## src/rtl/cpu_pkg.sv

```systemverilog
// Constants shared by the fetch and decode stages: widths, reset PC, opcode
// field layout and the unconditional-jump encoding.
package cpu_pkg;

    localparam int unsigned INST_W = 32;
    localparam int unsigned ADDR_W = 32;

    localparam logic [ADDR_W-1:0] RESET_PC_DEFAULT = 32'h0000_0000;

    localparam int unsigned OPC_MSB    = 31;
    localparam int unsigned OPC_LSB    = 26;
    localparam int unsigned JFIELD_MSB = 25;
    localparam int unsigned JFIELD_LSB = 0;

    localparam logic [OPC_MSB-OPC_LSB:0] OPC_JUMP = 6'b010010;

    // Word-aligned address mask; the two byte-offset bits are always zero.
    localparam logic [ADDR_W-1:0] WORD_MASK = ~32'h0000_0003;

    function automatic logic is_jump(input logic [INST_W-1:0] inst);
        return inst[OPC_MSB:OPC_LSB] == OPC_JUMP;
    endfunction

    function automatic logic [ADDR_W-1:0] jump_target(input logic [ADDR_W-1:0] pc,
                                                      input logic [INST_W-1:0] inst);
        return {pc[ADDR_W-1:28], inst[JFIELD_MSB:JFIELD_LSB], 2'b00};
    endfunction

endpackage

```

## src/rtl/inst_fetch.sv

```systemverilog
// Instruction fetch: owns the PC, addresses the combinational ROM and feeds
// decode through a valid/ready register slice. Jumps resolve here.
module inst_fetch
    import cpu_pkg::*;
#(
    parameter logic [ADDR_W-1:0] RESET_PC = RESET_PC_DEFAULT
) (
    input  logic              clk,
    input  logic              rst_n,
    output logic [ADDR_W-1:0] rom_addr,
    input  logic [INST_W-1:0] rom_inst,
    input  logic              redirect_valid,
    input  logic [ADDR_W-1:0] redirect_pc,
    output logic              out_valid,
    input  logic              out_ready,
    output logic [INST_W-1:0] out_inst,
    output logic [ADDR_W-1:0] out_pc,
    output logic [31:0]       fetch_count
);

    logic [ADDR_W-1:0] pc_q, pc_d;
    logic              valid_q, valid_d;
    logic [INST_W-1:0] inst_q, inst_d;
    logic [ADDR_W-1:0] opc_q, opc_d;
    logic [31:0]       count_q, count_d;
    logic              load;

    assign load = !valid_q || out_ready;

    // Redirect outranks the slice load, so a jump in rom_inst that cycle is lost.
    always_comb begin
        pc_d    = pc_q;
        valid_d = valid_q;
        inst_d  = inst_q;
        opc_d   = opc_q;
        if (redirect_valid) begin
            pc_d    = redirect_pc & WORD_MASK;
            valid_d = 1'b0;
        end else if (load) begin
            inst_d  = rom_inst;
            opc_d   = pc_q;
            valid_d = 1'b1;
            pc_d    = is_jump(rom_inst) ? jump_target(pc_q, rom_inst) : pc_q + 32'd4;
        end
    end

    // A handoff is counted even when a redirect squashes the slice that cycle.
    assign count_d = (valid_q && out_ready) ? count_q + 32'd1 : count_q;

    always_ff @(posedge clk or negedge rst_n) begin
        if (!rst_n) begin
            pc_q    <= RESET_PC;
            valid_q <= 1'b0;
            inst_q  <= '0;
            opc_q   <= '0;
            count_q <= '0;
        end else begin
            pc_q    <= pc_d;
            valid_q <= valid_d;
            inst_q  <= inst_d;
            opc_q   <= opc_d;
            count_q <= count_d;
        end
    end

    assign rom_addr    = pc_q;
    assign out_valid   = valid_q;
    assign out_inst    = inst_q;
    assign out_pc      = opc_q;
    assign fetch_count = count_q;

endmodule
```

## config.mk

```make
export PLATFORM = asap7
export DESIGN_NAME = inst_fetch
export DESIGN_NICKNAME = d
export VERILOG_FILES = /design/src/rtl/cpu_pkg.sv /design/src/rtl/inst_fetch.sv
export SDC_FILE = /design/constraint.sdc
export NUM_CORES = 1
export LEC_CHECK = 0
export ABC_AREA = 1
export BUFFER_PORTS_ARGS = -buffer_cell BUFx2_ASAP7_75t_R
export CAP_MARGIN = 0
export CORE_AREA = 1 1 16.1 16.3
export CORNER = BC
export CTS_CLUSTER_DIAMETER = 5
export DETAILED_ROUTE_END_ITERATION = 8
export DIE_AREA = 0 0 17.1 17.3
export GPL_ROUTABILITY_DRIVEN = 1
export PLACE_DENSITY = 0.78
export SYNTH_ARGS = -nofsm -noshare
export SYNTH_HDL_FRONTEND = slang
export SYNTH_SLANG_ARGS = --single-unit
```

## constraint.sdc

```tcl
# times in ps, capacitances in fF
create_clock -name clk -period 190 [get_ports clk]
set_clock_uncertainty 20 [all_clocks]
set_input_delay 28.5 -clock clk [delete_from_list [all_inputs] [get_ports clk]]
set_output_delay 28.5 -clock clk [all_outputs]
set_load 1 [all_outputs]
```

## asap7_excerpts/config.mk

```make
# Excerpt of asap7/config.mk
# The design's config.mk overrides what is set with ?=.
export DONT_USE_CELLS          = *x1p*_ASAP7* *xp*_ASAP7*
export DONT_USE_CELLS          += SDF* ICG*
export IO_PLACER_H             ?= M4
export IO_PLACER_V             ?= M5
export MIN_ROUTING_LAYER       ?= M2
export MIN_CLK_ROUTING_LAYER   ?= M4
export MAX_ROUTING_LAYER       ?= M7
```

## asap7_excerpts/tech.lef

```lef
# Excerpt of asap7/lef/asap7_tech_1x_201209.lef
LAYER M2
  TYPE ROUTING ;
  DIRECTION HORIZONTAL ;
  WIDTH 0.018 ;
  PITCH 0.045 0.036 ;
END M2
LAYER M3
  TYPE ROUTING ;
  DIRECTION VERTICAL ;
  PITCH 0.036 ;
  WIDTH 0.018 ;
END M3
LAYER M4
  TYPE ROUTING ;
  DIRECTION HORIZONTAL ;
  PITCH 0.048 ;
  WIDTH 0.024 ;
END M4
LAYER M5
  TYPE ROUTING ;
  DIRECTION VERTICAL ;
  PITCH 0.048 ;
  WIDTH 0.024 ;
END M5
LAYER M6
  TYPE ROUTING ;
  DIRECTION HORIZONTAL ;
  PITCH 0.064 ;
  WIDTH 0.032 ;
END M6
LAYER M7
  TYPE ROUTING ;
  DIRECTION VERTICAL ;
  PITCH 0.064 ;
  WIDTH 0.032 ;
  TYPE ROUTING ;
  DIRECTION VERTICAL ;
END M7
# Excerpt of asap7/lef/asap7sc7p5t_28_R_1x_220121a.lef
SITE asap7sc7p5t
  CLASS CORE ;
  SIZE 0.054 BY 0.270 ;
END asap7sc7p5t
```

## asap7_excerpts/setRC.tcl

```tcl
# Excerpt of asap7/setRC.tcl
# Resistance in kohm and capacitance in fF, per um of wire. Final timing uses extracted values instead.
set_layer_rc -layer M2 -resistance 4.62311E-02 -capacitance 1.84542E-01
set_layer_rc -layer M3 -resistance 3.63251E-02 -capacitance 1.53955E-01
set_layer_rc -layer M4 -resistance 2.03083E-02 -capacitance 1.89434E-01
set_layer_rc -layer M5 -resistance 1.93005E-02 -capacitance 1.71593E-01
set_layer_rc -layer M6 -resistance 1.18619E-02 -capacitance 1.76146E-01
set_layer_rc -layer M7 -resistance 1.25311E-02 -capacitance 1.47030E-01
set_wire_rc -signal -resistance 3.23151E-02 -capacitance 1.73323E-01
set_wire_rc -clock -resistance 5.13971E-02 -capacitance 1.44549E-01
```

## asap7_excerpts/cells.lib

```liberty
/* An excerpt, not the whole library; the values are those that the flow read. Cells: for some kinds
   of gate, the type with the most total area after synthesis (run 1). It also covers part of the
   worst setup path after layout (run 1). Delay tables are given for some arcs of that path, cut to
   the rows and columns near its slews and loads. The other tables are samples, cut to their first
   index points. All files have the units and conditions of the first. Other cells, attributes and
   tables are omitted. */
/* asap7/lib/NLDM/asap7sc7p5t_AO_RVT_FF_nldm_211120.lib.gz */
library (asap7sc7p5t_AO_RVT_FF_nldm_211120) {
  delay_model : table_lookup;
  capacitive_load_unit (1,ff);
  leakage_power_unit : "1pW";
  time_unit : "1ps";
  voltage_unit : "1V";
  nom_temperature : 0;
  nom_voltage : 0.77;
  operating_conditions (PVT_0P77V_0C) {
    process : 1;
    temperature : 0;
    voltage : 0.77;
  }
  power_lut_template (power_template_7x7_x1) {
    variable_1 : input_transition_time;
    variable_2 : total_output_net_capacitance;
  }
  cell (AO21x1_ASAP7_75t_R) {
    area : 0.08748;
    leakage_power () {
      value : 82.0151;
    }
    pin (Y) {
      direction : output;
      function : "(A1 * A2) + (B)";
      internal_power () {
        related_pin : "B";
        when : "(!A1 * !A2)";
        rise_power (power_template_7x7_x1) {
          index_1 ("5, 10, 20");
          index_2 ("0.72, 1.44");
          values ( \
            "0.124563, 0.130423", \
            "0.118582, 0.123404", \
            "0.11508, 0.119451" \
          );
        }
      }
    }
    pin (A1) {
      direction : input;
      capacitance : 0.620008;
    }
    pin (A2) {
      direction : input;
      capacitance : 0.634173;
    }
    pin (B) {
      direction : input;
      capacitance : 0.634463;
    }
  }
}
/* asap7/lib/NLDM/asap7sc7p5t_INVBUF_RVT_FF_nldm_220122.lib.gz */
library (asap7sc7p5t_INVBUF_RVT_FF_nldm_211120) {
  lu_table_template (delay_template_7x7_x1) {
    variable_1 : input_net_transition;
    variable_2 : total_output_net_capacitance;
  }
  cell (INVx1_ASAP7_75t_R) {
    area : 0.04374;
    pin (Y) {
      direction : output;
      function : "!A";
      timing () {
        related_pin : "A";
        timing_sense : negative_unate;
        timing_type : combinational;
        cell_rise (delay_template_7x7_x1) {
          index_1 ("10, 20, 40");
          index_2 ("0.72, 1.44, 2.88");
          values ( \
            "6.61307, 8.77241, 12.5882", \
            "8.68634, 11.5546, 16.0743", \
            "11.5826, 15.3862, 21.4407" \
          );
        }
      }
    }
    pin (A) {
      direction : input;
      capacitance : 0.683716;
    }
  }
}
/* asap7/lib/NLDM/asap7sc7p5t_OA_RVT_FF_nldm_211120.lib.gz */
library (asap7sc7p5t_OA_RVT_FF_nldm_211120) {
  lu_table_template (delay_template_7x7_x1) {
    variable_1 : input_net_transition;
    variable_2 : total_output_net_capacitance;
  }
  cell (OAI21x1_ASAP7_75t_R) {
    area : 0.11664;
    pin (Y) {
      direction : output;
      function : "(!A1 * !A2) + (!B)";
      timing () {
        related_pin : "A2";
        timing_sense : negative_unate;
        timing_type : combinational;
        cell_rise (delay_template_7x7_x1) {
          index_1 ("10, 20");
          index_2 ("0.72, 1.44, 2.88");
          values ( \
            "8.79694, 10.7015, 14.4116", \
            "10.6223, 12.7978, 16.8088" \
          );
        }
      }
    }
    pin (A1) {
      direction : input;
      capacitance : 1.23921;
    }
    pin (A2) {
      direction : input;
      capacitance : 1.07892;
    }
    pin (B) {
      direction : input;
      capacitance : 1.37889;
    }
  }
}
/* asap7/lib/NLDM/asap7sc7p5t_SIMPLE_RVT_FF_nldm_211120.lib.gz */
library (asap7sc7p5t_SIMPLE_RVT_FF_nldm_250407) {
  lu_table_template (delay_template_7x7) {
    variable_1 : input_net_transition;
    variable_2 : total_output_net_capacitance;
  }
  cell (AND2x4_ASAP7_75t_R) {
    area : 0.1458;
    pin (Y) {
      direction : output;
      function : "(A * B)";
      timing () {
        related_pin : "B";
        timing_sense : positive_unate;
        timing_type : combinational;
        cell_fall (delay_template_7x7) {
          index_1 ("20, 40");
          index_2 ("2.88, 5.76");
          values ( \
            "18.1853, 20.4022", \
            "22.8465, 25.1844" \
          );
        }
      }
    }
    pin (A) {
      direction : input;
      capacitance : 1.12829;
    }
    pin (B) {
      direction : input;
      capacitance : 1.0873;
    }
  }
  cell (AND3x1_ASAP7_75t_R) {
    area : 0.08748;
    cell_leakage_power : 64.4823;
    leakage_power () {
      value : 64.4823;
    }
    pin (Y) {
      direction : output;
      function : "(A * B * C)";
    }
    pin (A) {
      direction : input;
      capacitance : 0.653322;
    }
    pin (B) {
      direction : input;
      capacitance : 0.612447;
    }
    pin (C) {
      direction : input;
      capacitance : 0.645417;
    }
  }
  cell (NAND2x1_ASAP7_75t_R) {
    area : 0.08748;
    cell_leakage_power : 73.0228;
    leakage_power () {
      value : 73.0228;
    }
    pin (Y) {
      direction : output;
      function : "(!A) + (!B)";
    }
    pin (A) {
      direction : input;
      capacitance : 1.07898;
    }
    pin (B) {
      direction : input;
      capacitance : 1.08055;
    }
  }
  cell (NOR2x2_ASAP7_75t_R) {
    area : 0.1458;
    pin (Y) {
      direction : output;
      function : "(!A * !B)";
      timing () {
        related_pin : "B";
        timing_sense : negative_unate;
        timing_type : combinational;
        cell_fall (delay_template_7x7) {
          index_1 ("10, 20, 40, 80");
          index_2 ("2.88, 5.76, 11.52, 23.04");
          values ( \
            "9.18673, 12.7118, 19.545, 33.0224", \
            "11.553, 15.7468, 22.679, 36.2024", \
            "14.6501, 20.1329, 28.7236, 42.6161", \
            "18.793, 26.023, 37.358, 54.6758" \
          );
        }
      }
    }
    pin (A) {
      direction : input;
      capacitance : 2.10831;
    }
    pin (B) {
      direction : input;
      capacitance : 2.22658;
    }
  }
}
/* asap7/lib/NLDM/asap7sc7p5t_SEQ_RVT_FF_nldm_220123.lib */
library (asap7sc7p5t_SEQ_RVT_FF_nldm_220123) {
  lu_table_template (delay_template_7x7) {
    variable_1 : input_net_transition;
    variable_2 : total_output_net_capacitance;
  }
  power_lut_template (passive_power_template_7x1) {
    variable_1 : input_transition_time;
  }
  cell (DFFASRHQNx1_ASAP7_75t_R) {
    area : 0.37908;
    leakage_power () {
      value : 190.671;
    }
    pin (QN) {
      direction : output;
      function : "IQN";
      timing () {
        related_pin : "CLK";
        timing_sense : non_unate;
        timing_type : rising_edge;
        cell_rise (delay_template_7x7) {
          index_1 ("10, 20");
          index_2 ("1.44, 2.88, 5.76");
          values ( \
            "42.001, 47.8334, 57.5094", \
            "44.7092, 50.5411, 60.2201" \
          );
        }
      }
    }
    pin (CLK) {
      direction : input;
      capacitance : 0.503152;
      internal_power () {
        when : "(!D * !RESETN * !SETN * !QN)";
        rise_power (passive_power_template_7x1) {
          index_1 ("5, 10, 20");
          values ( \
            "0.3345, 0.32966, 0.324972" \
          );
        }
      }
    }
    pin (D) {
      direction : input;
      capacitance : 0.623429;
    }
    pin (RESETN) {
      direction : input;
      capacitance : 0.802909;
    }
    pin (SETN) {
      direction : input;
      capacitance : 1.16446;
    }
    ff (IQN,IQNN) {
      clear : "!SETN";
      clocked_on : "CLK";
      next_state : "!D";
      preset : "!RESETN";
    }
  }
}
```

# ---- Use of the excerpt's cells after synthesis (run 1)
# cell count area_um2
set synth_cell_usage {}
lappend synth_cell_usage {DFFASRHQNx1 125 47.385}
lappend synth_cell_usage {AO21x1 95 8.311}
lappend synth_cell_usage {AND3x1 84 7.348}
lappend synth_cell_usage {NAND2x1 77 6.736}
lappend synth_cell_usage {INVx1 145 6.342}
lappend synth_cell_usage {OAI21x1 47 5.482}
lappend synth_cell_usage {NOR2x2 10 1.458}
lappend synth_cell_usage {AND2x4 3 0.437}
lappend synth_cell_usage {{other types (27)} 260 28.212}
lappend synth_cell_usage {{all cells} 846 111.712}

# ---- Cell delays on the worst setup path of the routed design (run 1)
# With extracted wires. A load is pins plus wire; the timer also models wire resistance, so a delay can differ from the table's value at that load.
dict set report layout_path_start {
  path_type {reg2reg}
  launch_clk_at_ps 62.4
}
# cell arc edges wire_delay_in_ps input_transition_ps output_load_fF cell_delay_ps
set layout_arcs {}
lappend layout_arcs {DFFASRHQNx1 CLK->QN rise->rise 0.0 11.1 2.28 45.6}
lappend layout_arcs {BUFx3 A->Y rise->rise 0.3 24.1 2.28 17.5}
lappend layout_arcs {NOR2x2 A->Y rise->fall 0.2 8.5 3.91 10.9}
lappend layout_arcs {NAND2x2 B->Y fall->rise 0.6 18.1 8.05 19.0}
lappend layout_arcs {NOR2x2 B->Y rise->fall 1.8 32.0 6.17 18.6}
lappend layout_arcs {AND2x4 B->Y fall->fall 0.5 23.8 5.65 21.0}
lappend layout_arcs {INVx1 A->Y fall->rise 0.3 11.2 0.74 6.9}
lappend layout_arcs {AND3x1 A->Y rise->rise 0.0 7.8 1.77 20.3}
lappend layout_arcs {NOR2x1 B->Y rise->fall 0.3 15.7 1.71 11.1}
lappend layout_arcs {OAI21x1 A2->Y fall->rise 0.2 13.7 1.62 11.9}
dict set report layout_path_end {
  arrival_time_ps 249.5
  t_required_ps 218.0
  setup_slack_ps -31.5
}

==> results of run 1 <==
==> cells in the mapped netlist <==
| cell | n | area [um^2] |
|---|---|---|
| AOI21x1 | 21 | 2.449 |
| NOR2x1 | 73 | 6.386 |
| OR4x1 | 2 | 0.2041 |
| NOR2x2 | 10 | 1.458 |
| OR2x2 | 2 | 0.1750 |
| AND4x1 | 7 | 0.7144 |
| TIELOx1 | 1 | 0.04374 |
| OR3x1 | 1 | 0.08748 |
| AND3x2 | 1 | 0.1021 |
| OAI21x1 | 47 | 5.482 |
| OA21x2 | 13 | 1.327 |
| OAI22x1 | 2 | 0.2916 |
| BUFx6f | 1 | 0.1458 |
| AO21x1 | 95 | 8.311 |
| BUFx3 | 5 | 0.4374 |
| INVx2 | 5 | 0.2916 |
| NAND2x2 | 9 | 1.312 |
| AND2x2 | 18 | 1.575 |
| AOI22x1 | 2 | 0.2916 |
| INVx3 | 1 | 0.07290 |
| XOR2x1 | 2 | 0.3499 |
| NAND3x1 | 10 | 1.604 |
| AO22x1 | 8 | 1.050 |
| BUFx2 | 34 | 2.479 |
| INVx1 | 145 | 6.342 |
| DFFASRHQNx1 | 125 | 47.39 |
| TIEHIx1 | 1 | 0.04374 |
| XOR2x2 | 27 | 4.330 |
| AOI211x1 | 2 | 0.3499 |
| AOI221x1 | 1 | 0.2041 |
| NAND3x2 | 1 | 0.2916 |
| AND2x4 | 3 | 0.4374 |
| NAND2x1 | 77 | 6.736 |
| NOR3x1 | 10 | 1.604 |
| AND3x1 | 84 | 7.348 |
==> worst reg2reg max path: cells and delay by family (launching register included) <==
family	cells	stage delay (ps)
compound gates	1	12
flops	1	46
buf+inv	2	25
simple gates	6	104
==> power by group through the flow <==
stage | clock network [W] | registers [W] | logic [W]
final | 0.00113 | 0.00104 | 0.00160
after global routing | 0.00116 | 0.00105 | 0.00164
after CTS | 0.00111 | 0.00104 | 0.00138
after detailed placement | 0 | 0.00106 | 0.00101
after global placement | 0 | 0.00106 | 0.00100
after floorplan | 0 | 0.00108 | 0.000591
==> stage by stage <==
step           util [%]  hold slack [ps]  cells
5_1_grt           83.46            1.704   1802
6_report          83.46            4.419   1802
2_1_floorplan         -           -8.404    973
3_5_place_dp      63.28            19.82   1366
3_3_place_gp      63.28            19.88   1366
4_1_cts           78.48         0.007425   1733
==> how the worst max path moves through the flow <==
stage,cells after the start,to,from
5_1_grt,9,rom_addr[10],rom_addr[4]
2_1_floorplan,7,fetch_count[17],fetch_count[0]
3_3_place_gp,8,rom_addr[26],rom_addr[18]
4_1_cts,4,rom_addr[22],rom_addr[22]
6_report,9,rom_addr[10],rom_addr[4]
3_5_place_dp,8,rom_addr[26],rom_addr[18]
==> state kept, by name, summed over array words and instances, names as in the netlist <==
signal and cells:
out_pc 30, out_inst 32, fetch_count 32, rom_addr 30
out_valid 1
==> cells by family after synthesis <==
group | share of synthesized area [%]
flip-flops | 42.42
buffers and inverters | 8.744
XOR/XNOR | 4.190
AO/OA/AOI/OAI | 17.68
other | 0.07831
AND/OR/NAND/NOR | 26.89
==> layer usage <==
metal | up-vias | track usage, % | wire, um
M7 | - | 0 | 0
M6 | 0 | 0 | 0
M5 | 0 | 5.604 | 344
M4 | 300 | 4.701 | 735
M3 | 1534 | 33.92 | 2356
M2 | 6444 | 30.51 | 1166
M1 | 4215 | - | -
==> cell type report <==
type,instances,area share (%)
multi-input cells,528,30.05
well taps,112,1.718
flip-flops and latches,125,24.92
inverters,151,4.118
clock buffers,21,2.201
repair inverters,1,0.06135
tie cells,129,2.968
clock inverters,11,0.5215
repair buffers,724,33.44
==> placed cells by master, fill, tap and decap left out, types with 10 or more instances in the layout <==
cell	netlist	routed
BUFx3	5	312
TIEHIx1	1	125
NOR3x1	10	10
BUFx6f	1	42
OA21x2	13	13
NAND2x2	9	22
AND2x2	18	15
INVx1	145	90
OAI21x1	47	47
INVx2	5	43
BUFx12f	0	15
INVx3	1	18
BUFx10	0	16
XOR2x2	27	27
AND3x1	84	79
NAND2x1	77	64
AO21x1	95	95
DFFASRHQNx1	125	125
NOR2x1	73	60
NOR2x2	10	23
AOI21x1	21	21
BUFx2	34	352
==> timing repair <==
| item | 4_1_cts | 5_1_grt |
|---|---|---|
| pin swaps | 28 | 108 |
| gates cloned | 1 | 17 |
| gates resized for setup | 136 | 111 |
| hold buffers | 227 | 12 |
| endpoints found under the setup margin | 141 | 174 |
| setup buffers | 108 | 62 |
| hold endpoints to repair | 178 | 13 |
==> impl_metrics.yaml, run 1 <==
final_layout:
  multi_input_area_um2: 57.14
  areaGrowthSynthToFinish_pct: 70.19
  diodes: 0
  nets: 1745
  fillers: 691
  final_cell_area_um2: 190.1
  drive_gt1_share_pct: 55.44
  register_area_um2: 47.39
grt:
  grt_pass1_wl_mm: 5.763
  grt_use_total_pct: 15.36
  grt_max_degree: 45
  grt_pass1_vias: 11070
  overflow: 0
cts:
  tritoncts: "built"
  numCtsBuffers: 17
  clk_latency_ps: 64
  h-tree-depth: 4
  clk_pin_slew_ps: 12
  clockBufferDepth: 2
  clock_sinks: 125
  root_buffer: "BUFx4"
floorplan:
  row_count: 56
  floorplan.initialDensity_pct: 49.04
  die_w_um: 17.10
  dieArea_um2: 295.8
  io_pins: 197
  core_um2: 227.8
  die_h_um: 17.30
drt:
  first_pass_iters: 4
  num_vias: 12490
  vias_per_cell: 6.933
  drc_errors: 0
  wirelength_mm: 4.602
  first_iter_violations: 283
  ant_nets: 0
  routedWlPerCell_um: 2.554
sta:
  fin_ws_ps: -31.52
  slew_violations: 0
  fin_crit_ps: 221.5
  worst_slew_pin_slew_ps: 108.3
  slew_headroom_pct: 66.16
  clock.fmax_mhz: 4514
  rsz0062_at_grt: "true"
  hold_viol: 0
  setup_viol: 155
  fin_crit_sh_pct: 116.6
  finalSetupTns_ps: -1639
worst_setup_path:
  critPathLaunchType: "register"
  crit_buf_inv: 2
  critical_path_class: "reg -> reg"
  slowest_stage: "DFFASRHQNx1"
  crit_fanout: 5
  max_stage_delay_ps: 46
  r2r-start: "rom_addr[4]"
  critPathCaptureType: "register"
  critPathMostFrequentCell: "NOR2x2"
  crit_arrival_ps: 250
  worstPathCellList: "BUFx3 -> NOR2x2 -> NAND2x2 -> NOR2x2 -> AND2x4 -> INVx1 -> AND3x1 -> NOR2x1 -> OAI21x1"
  critPathRequiredTime_ps: 218
  r2r_end: "rom_addr[10]"
  reg2reg_depth: 9
  crit_family: "simple AND/OR/NAND/NOR gates"
  r2r_slack_ps: -32
min_path:
  hold_class: "in -> reg"
  hold-path-cell-count: 6
  hp-start: "rom_inst[4]"
  hold_end: "out_inst[4]"
synthesis:
  ys_types: 35
  yosys_warnings: 1
  synth.ff_latch_count: 125
  synthesis.area_um2: 111.7
  yosysSeqAreaShare_pct: 42.42
  avgSynthCellArea_um2: 0.1320
  syn-instance-count: 846
pwr:
  clock_power_share_pct: 29.9
  p_total_w: 0.003776
  peakVddDrop_mv: 11.07
  p_switching_w: 0.001301
  seqPwrFrac_pct: 27.6
  p_per_area_nw_per_um2: 19860
  p_leak_nw: 118.8
  p_int_w: 0.002475
  sw_frac_of_total_pct: 34.45
  comb_power_share_pct: 42.5
placed_design:
  dpl_cell_area_um2: 144.2
  gp_congestion: 0.5800
  detailedPlace.worstSlack_ps: -12.94
  numPortBuffers: 190
  hpwl_mm: 2.191
run_status:
  outcome: "finished, violations left"
  violations: "negative setup slack"
job:
  cap_violations: 0
No activity file was read; power rests on OpenSTA's default activity.
==> run 2: changes to the inputs <==
--- a/config.mk
+++ b/config.mk
@@ -8,13 +8,13 @@
 export ABC_AREA = 1
 export BUFFER_PORTS_ARGS = -buffer_cell BUFx2_ASAP7_75t_R
 export CAP_MARGIN = 0
-export CORE_AREA = 1 1 16.1 16.3
+export CORE_AREA = 1 1 17.3 17.5
 export CORNER = BC
 export CTS_CLUSTER_DIAMETER = 5
 export DETAILED_ROUTE_END_ITERATION = 8
-export DIE_AREA = 0 0 17.1 17.3
+export DIE_AREA = 0 0 18.3 18.5
 export GPL_ROUTABILITY_DRIVEN = 1
-export PLACE_DENSITY = 0.78
+export PLACE_DENSITY = 0.68
 export SYNTH_ARGS = -nofsm -noshare
 export SYNTH_HDL_FRONTEND = slang
 export SYNTH_SLANG_ARGS = --single-unit
==> run 2 against run 1 <==
  * The run ends with negative hold slack, negative setup slack unresolved
  * Clock-buffer cell count decreased by 2
  * Combinational power fell by 7%
  * Routed wire length fell by 24%
  * Critical path depth up 1
  * Flip-flop and latch count did not move
  * Critical endpoint is now rom_addr[14]
  * Core utilization is 13 points lower
  * Sequential share of layout area is 0.47 points higher
  * Die area grew 14%
  * Sequential power about the same
  * Register-to-register slack better by 12 ps
  * Clock power shrank 4%
==> impl_metrics.yaml, run 2 (synthesized netlist as in run 1, its figures left out) <==
run_status:
  outcome: "finished, violations left"
  violations: "negative hold slack, negative setup slack"
floorplan:
  die_w_um: 18.30
  floorplan.initialDensity_pct: 42.43
  io_pins: 197
  dieArea_um2: 338.6
  core_um2: 263.3
  die_h_um: 18.50
  row_count: 60
cts:
  root_buffer: "BUFx4"
  clk_latency_ps: 64
  numCtsBuffers: 17
  clk_pin_slew_ps: 12
  h-tree-depth: 4
  tritoncts: "built"
  clock_sinks: 125
  clockBufferDepth: 2
final_layout:
  areaGrowthSynthToFinish_pct: 67.04
  fin_cells: 1792
  layout_commonest_cell: "BUFx2"
  fillers: 1211
  mostFrequentLayoutCells: "354 x BUFx2, 293 x BUFx3, 125 x DFFASRHQNx1, 125 x TIEHIx1, 95 x AO21x1"
  final_util_pct: 70.87
  final_cell_area_um2: 186.6
  drive_gt1_share_pct: 54.13
  diodes: 0
  nets: 1727
  multi_input_area_um2: 56.06
  register_area_um2: 47.39
drt:
  ant_nets: 0
  vias_per_cell: 6.195
  routedWlPerCell_um: 1.952
  wirelength_mm: 3.498
  first_iter_violations: 156
  first_pass_iters: 4
  drc_errors: 0
  num_vias: 11100
placed_design:
  placedCellCount: 1379
  dpl_cell_area_um2: 144.9
  gp_congestion: 0.5780
  numPortBuffers: 190
  hpwl_mm: 2.245
sta:
  fin_crit_sh_pct: 110.5
  setup_viol: 98
  fin_crit_ps: 209.9
  clock.fmax_mhz: 4765
  fin_ws_ps: -19.86
  worst_slew_pin_slew_ps: 81.55
  slew_headroom_pct: 74.52
  timing.hold.ws_ps: -0.1905
  slew_violations: 0
  rsz0062_at_grt: "true"
  hold_viol: 1
pwr:
  seqPwrFrac_pct: 28.7
  p_leak_nw: 114.2
  p_switching_w: 0.001233
  comb_power_share_pct: 41.3
  p_total_w: 0.003611
  p_per_area_nw_per_um2: 19350
  sw_frac_of_total_pct: 34.13
  peakVddDrop_mv: 12.48
  clock_power_share_pct: 30.0
  p_int_w: 0.002379
worst_setup_path:
  crit_arrival_ps: 237
  critPathLaunchType: "register"
  r2r-start: "rom_addr[4]"
  critPathRequiredTime_ps: 217
  critPathLaunch: "rom_addr[4]"
  r2r_end: "rom_addr[14]"
  worstSetupEndpoint: "rom_addr[14]"
  crit_fanout: 5
  reg2reg_depth: 10
  r2r_slack_ps: -20
  critical_path_class: "reg -> reg"
  critPathCaptureType: "register"
job:
  cap_violations: 0
grt:
  grt_max_degree: 32
  overflow: 0
  grt_use_total_pct: 11.86
  grt_pass1_vias: 10350
  grt_pass1_wl_mm: 5.164
min_path:
  hold_class: "in -> async"
## run 2: critical path, stage by stage (launching register included)
cell,delay [ps]
DFFASRHQNx1,43
BUFx3,18
NOR2x2,10
NAND2x2,15
NOR2x2,17
BUFx3,17
NAND2x2,7
NAND2x1,8
AND3x1,19
NOR2x1,9
OAI21x1,9
## run 2: per-stage QoR
stage | setup TNS [ps] | hold slack (ps) | setup WS, ps
floorplan | -340.8 | -8.404 | -19.12
global route | -1466 | 0.6952 | -24.60
global placement | -213.2 | 15.56 | -12.15
CTS | -721.2 | 0.4601 | -18.27
detailed placement | -240.7 | 16.62 | -12.82
finish | -892.8 | -0.1905 | -19.86
## run 2: area by class of cell
class | instances | area share, %
tie | 129 | 3.024
clock inverter | 13 | 0.8907
inverter | 151 | 4.203
clock buffer | 19 | 1.992
multi-input combinational | 528 | 30.04
timing repair buffer | 707 | 32.58
sequential | 125 | 25.39
tap | 120 | 1.875
## run 2: power by group through the flow
stage | clock (W) | combinational, W | sequential [W]
after floorplan | 0 | 0.000591 | 0.00108
after global placement | 0 | 0.00101 | 0.00106
after detailed placement | 0 | 0.00102 | 0.00106
after CTS | 0.00108 | 0.00136 | 0.00104
after global routing | 0.00112 | 0.00155 | 0.00104
final | 0.00108 | 0.00149 | 0.00104
## run 2: worst min-delay path by stage
stage	endpoint	slack, ps	startpoint
finish	out_pc[24]	-0.2	rst_n
global route	out_pc[24]	0.7	rst_n
CTS	rom_addr[19]	0.5	rom_inst[17]
detailed placement	out_pc[24]	17	rst_n
global placement	out_pc[24]	16	rst_n
floorplan	fetch_count[0]	-8	rst_n
## run 2: repair_timing
| item | 4_1_cts | 5_1_grt |
|---|---|---|
| hold endpoints to repair | 196 | 2 |
| setup buffers | 95 | 68 |
| resized for setup | 131 | 72 |
| pin swaps | 28 | 40 |
| gates cloned | 1 | 6 |
| hold buffers | 222 | 2 |
| endpoints found under the setup margin | 117 | 173 |
## run 2: routing by layer
layer	up-vias	global-route usage, %	routed length, um
M7	-	0	0
M6	0	0	0
M5	0	3.156	106
M4	123	4.015	485
M3	918	25.63	1818
M2	5882	24.94	1088
M1	4179	-	-
==> run 3: changes to the inputs <==
--- a/config.mk
+++ b/config.mk
@@ -15,6 +15,7 @@
 export DIE_AREA = 0 0 18.3 18.5
 export GPL_ROUTABILITY_DRIVEN = 1
 export PLACE_DENSITY = 0.68
+export REMOVE_ABC_BUFFERS = 1
 export SYNTH_ARGS = -nofsm -noshare
 export SYNTH_HDL_FRONTEND = slang
 export SYNTH_SLANG_ARGS = --single-unit
==> constraint.sdc (replaced) <==
# times in ps, capacitances in fF
create_clock -name clk -period 190 [get_ports clk]
set_clock_uncertainty 20 [all_clocks]
set_input_delay 38 -clock clk [delete_from_list [all_inputs] [get_ports clk]]
set_output_delay 38 -clock clk [all_outputs]
set_load 1 [all_outputs]
==> run 3 against run 2 <==
  * The run ends with negative setup slack unresolved
  * Critical path depth fell by 6
  * Sequential power barely moved
  * Flip-flop and latch count did not move
  * Via count fell by 2.1%
  * Critical path type is now reg -> out
==> impl_metrics.yaml, run 3 (synthesized netlist as in run 1, its figures left out) <==
pwr:
  sw_frac_of_total_pct: 32.72
  comb_power_share_pct: 42.2
  p_switching_w: 0.001218
  p_per_area_nw_per_um2: 19930
  peakVddDrop_mv: 15.72
  clock_power_share_pct: 30.2
  p_int_w: 0.002505
  seqPwrFrac_pct: 27.6
  p_leak_nw: 116.2
worst_setup_path:
  critPathRequiredTime_ps: 132
  critPathCaptureType: "output port"
  r2r_end: "rom_addr[30]"
  r2r-start: "rom_addr[9]"
  crit_fanout: 2
  critical_path_class: "reg -> out"
  r2r_slack_ps: -27
  crit_arrival_ps: 159
  critPathLaunch: "rom_addr[21]"
  critPathLaunchType: "register"
  worstSetupEndpoint: "rom_addr[21]"
  reg2reg_depth: 9
sta:
  slew_violations: 0
  hold_viol: 0
  slew_headroom_pct: 72.73
  clock.fmax_mhz: 4605
  fin_crit_ps: 217.1
  fin_ws_ps: -27.14
  rsz0062_at_grt: "true"
  worst_slew_pin_slew_ps: 87.25
  setup_viol: 108
  fin_crit_sh_pct: 114.3
  finalSetupTns_ps: -1418
min_path:
  hp-start: "redirect_pc[31]"
  hold-path-cell-count: 6
  hold_class: "in -> reg"
cts:
  h-tree-depth: 4
  clock_sinks: 125
  clockBufferDepth: 2
  clk_latency_ps: 63
  numCtsBuffers: 17
  clk_pin_slew_ps: 13
  tritoncts: "built"
  root_buffer: "BUFx4"
drt:
  vias_per_cell: 6.223
  drc_errors: 0
  ant_nets: 0
  first_pass_iters: 4
  wirelength_mm: 3.382
  routedWlPerCell_um: 1.937
  first_iter_violations: 147
  num_vias: 10870
placed_design:
  detailedPlace.worstSlack_ps: -15.42
  numPortBuffers: 190
  placedCellCount: 1375
  hpwl_mm: 2.173
  gp_congestion: 0.5895
grt:
  grt_pass1_wl_mm: 5.107
  grt_use_total_pct: 11.65
  grt_pass1_vias: 10230
  grt_max_degree: 58
  overflow: 0
run_status:
  outcome: "finished, violations left"
  violations: "negative setup slack"
floorplan:
  die_h_um: 18.50
  io_pins: 197
  floorplan.initialDensity_pct: 42.43
  die_w_um: 18.30
  dieArea_um2: 338.6
  row_count: 60
  core_um2: 263.3
final_layout:
  layout_commonest_cell: "BUFx3"
  diodes: 0
  fillers: 1192
  areaGrowthSynthToFinish_pct: 67.24
  mostFrequentLayoutCells: "355 x BUFx3, 248 x BUFx2, 125 x DFFASRHQNx1, 125 x TIEHIx1, 95 x AO21x1"
  drive_gt1_share_pct: 55.17
  fin_cells: 1746
  nets: 1682
  register_area_um2: 47.39
  multi_input_area_um2: 58.71
job:
  cap_violations: 0
[run 3: cell types whose count changed in the layout (fill, tap and decap cells not counted), sizes merged]
cell	before	now
BUF	726	685
INV	162	159
CKINVDC	2	0
[run 3: metal layers]
layer	up-vias	routed length, um	GRT usage, %
M3	800	1768	25.10
M6	0	0	0
M5	0	131	3.240
M1	4083	-	-
M4	137	387	3.582
M7	-	0	0
M2	5846	1095	24.81
[run 3: worst min path at each step]
stage,end
after floorplan,fetch_count[0]
after global placement,out_pc[13]
after detailed placement,out_pc[13]
after CTS,rom_addr[31]
after global routing,out_inst[11]
final,rom_addr[31]
[run 3: stage by stage]
step	hold WS [ps]	total power, W	util (%)	instance area, um^2
after floorplan	1.097	0.001659	-	114.2
after global placement	26.18	0.002064	54.94	144.7
after detailed placement	26.10	0.002071	54.94	144.7
after CTS	0.5119	0.003581	68.16	179.5
after global routing	0.5912	0.003820	70.95	186.8
final	1.066	0.003723	70.95	186.8
[run 3: critical path: stages, from the launching register on]
cell	delay (ps)
DFFASRHQNx1	46
BUFx3	18
INVx2	6
BUFx3	13
BUFx3	12
[run 3: repair_timing]
action,4_1_cts,5_1_grt
hold buffers,146,0
pin swaps,59,58
resized for setup,200,83
setup buffers,140,55
setup endpoints to repair,143,212
cloned,1,3
hold endpoints to repair,160,0
[run 3: layout make-up]
type / instances / area share [%]
Multi-Input combinational cell: 528 / 31.43
Clock buffer: 23 / 2.404
Sequential cell: 125 / 25.36
Clock inverter: 8 / 0.3512
Timing Repair Buffer: 662 / 31.35
Tap cell: 120 / 1.873
Tie cell: 129 / 3.020
Inverter: 151 / 4.214
[run 3: power groups by stage]
stage	combinational [W]	sequential (W)	clock, W
after floorplan	0.000580	0.00108	0
after detailed placement	0.00101	0.00106	0
after global routing	0.00163	0.00103	0.00116
after global placement	0.00100	0.00106	0
final	0.00157	0.00103	0.00112
after CTS	0.00143	0.00103	0.00113
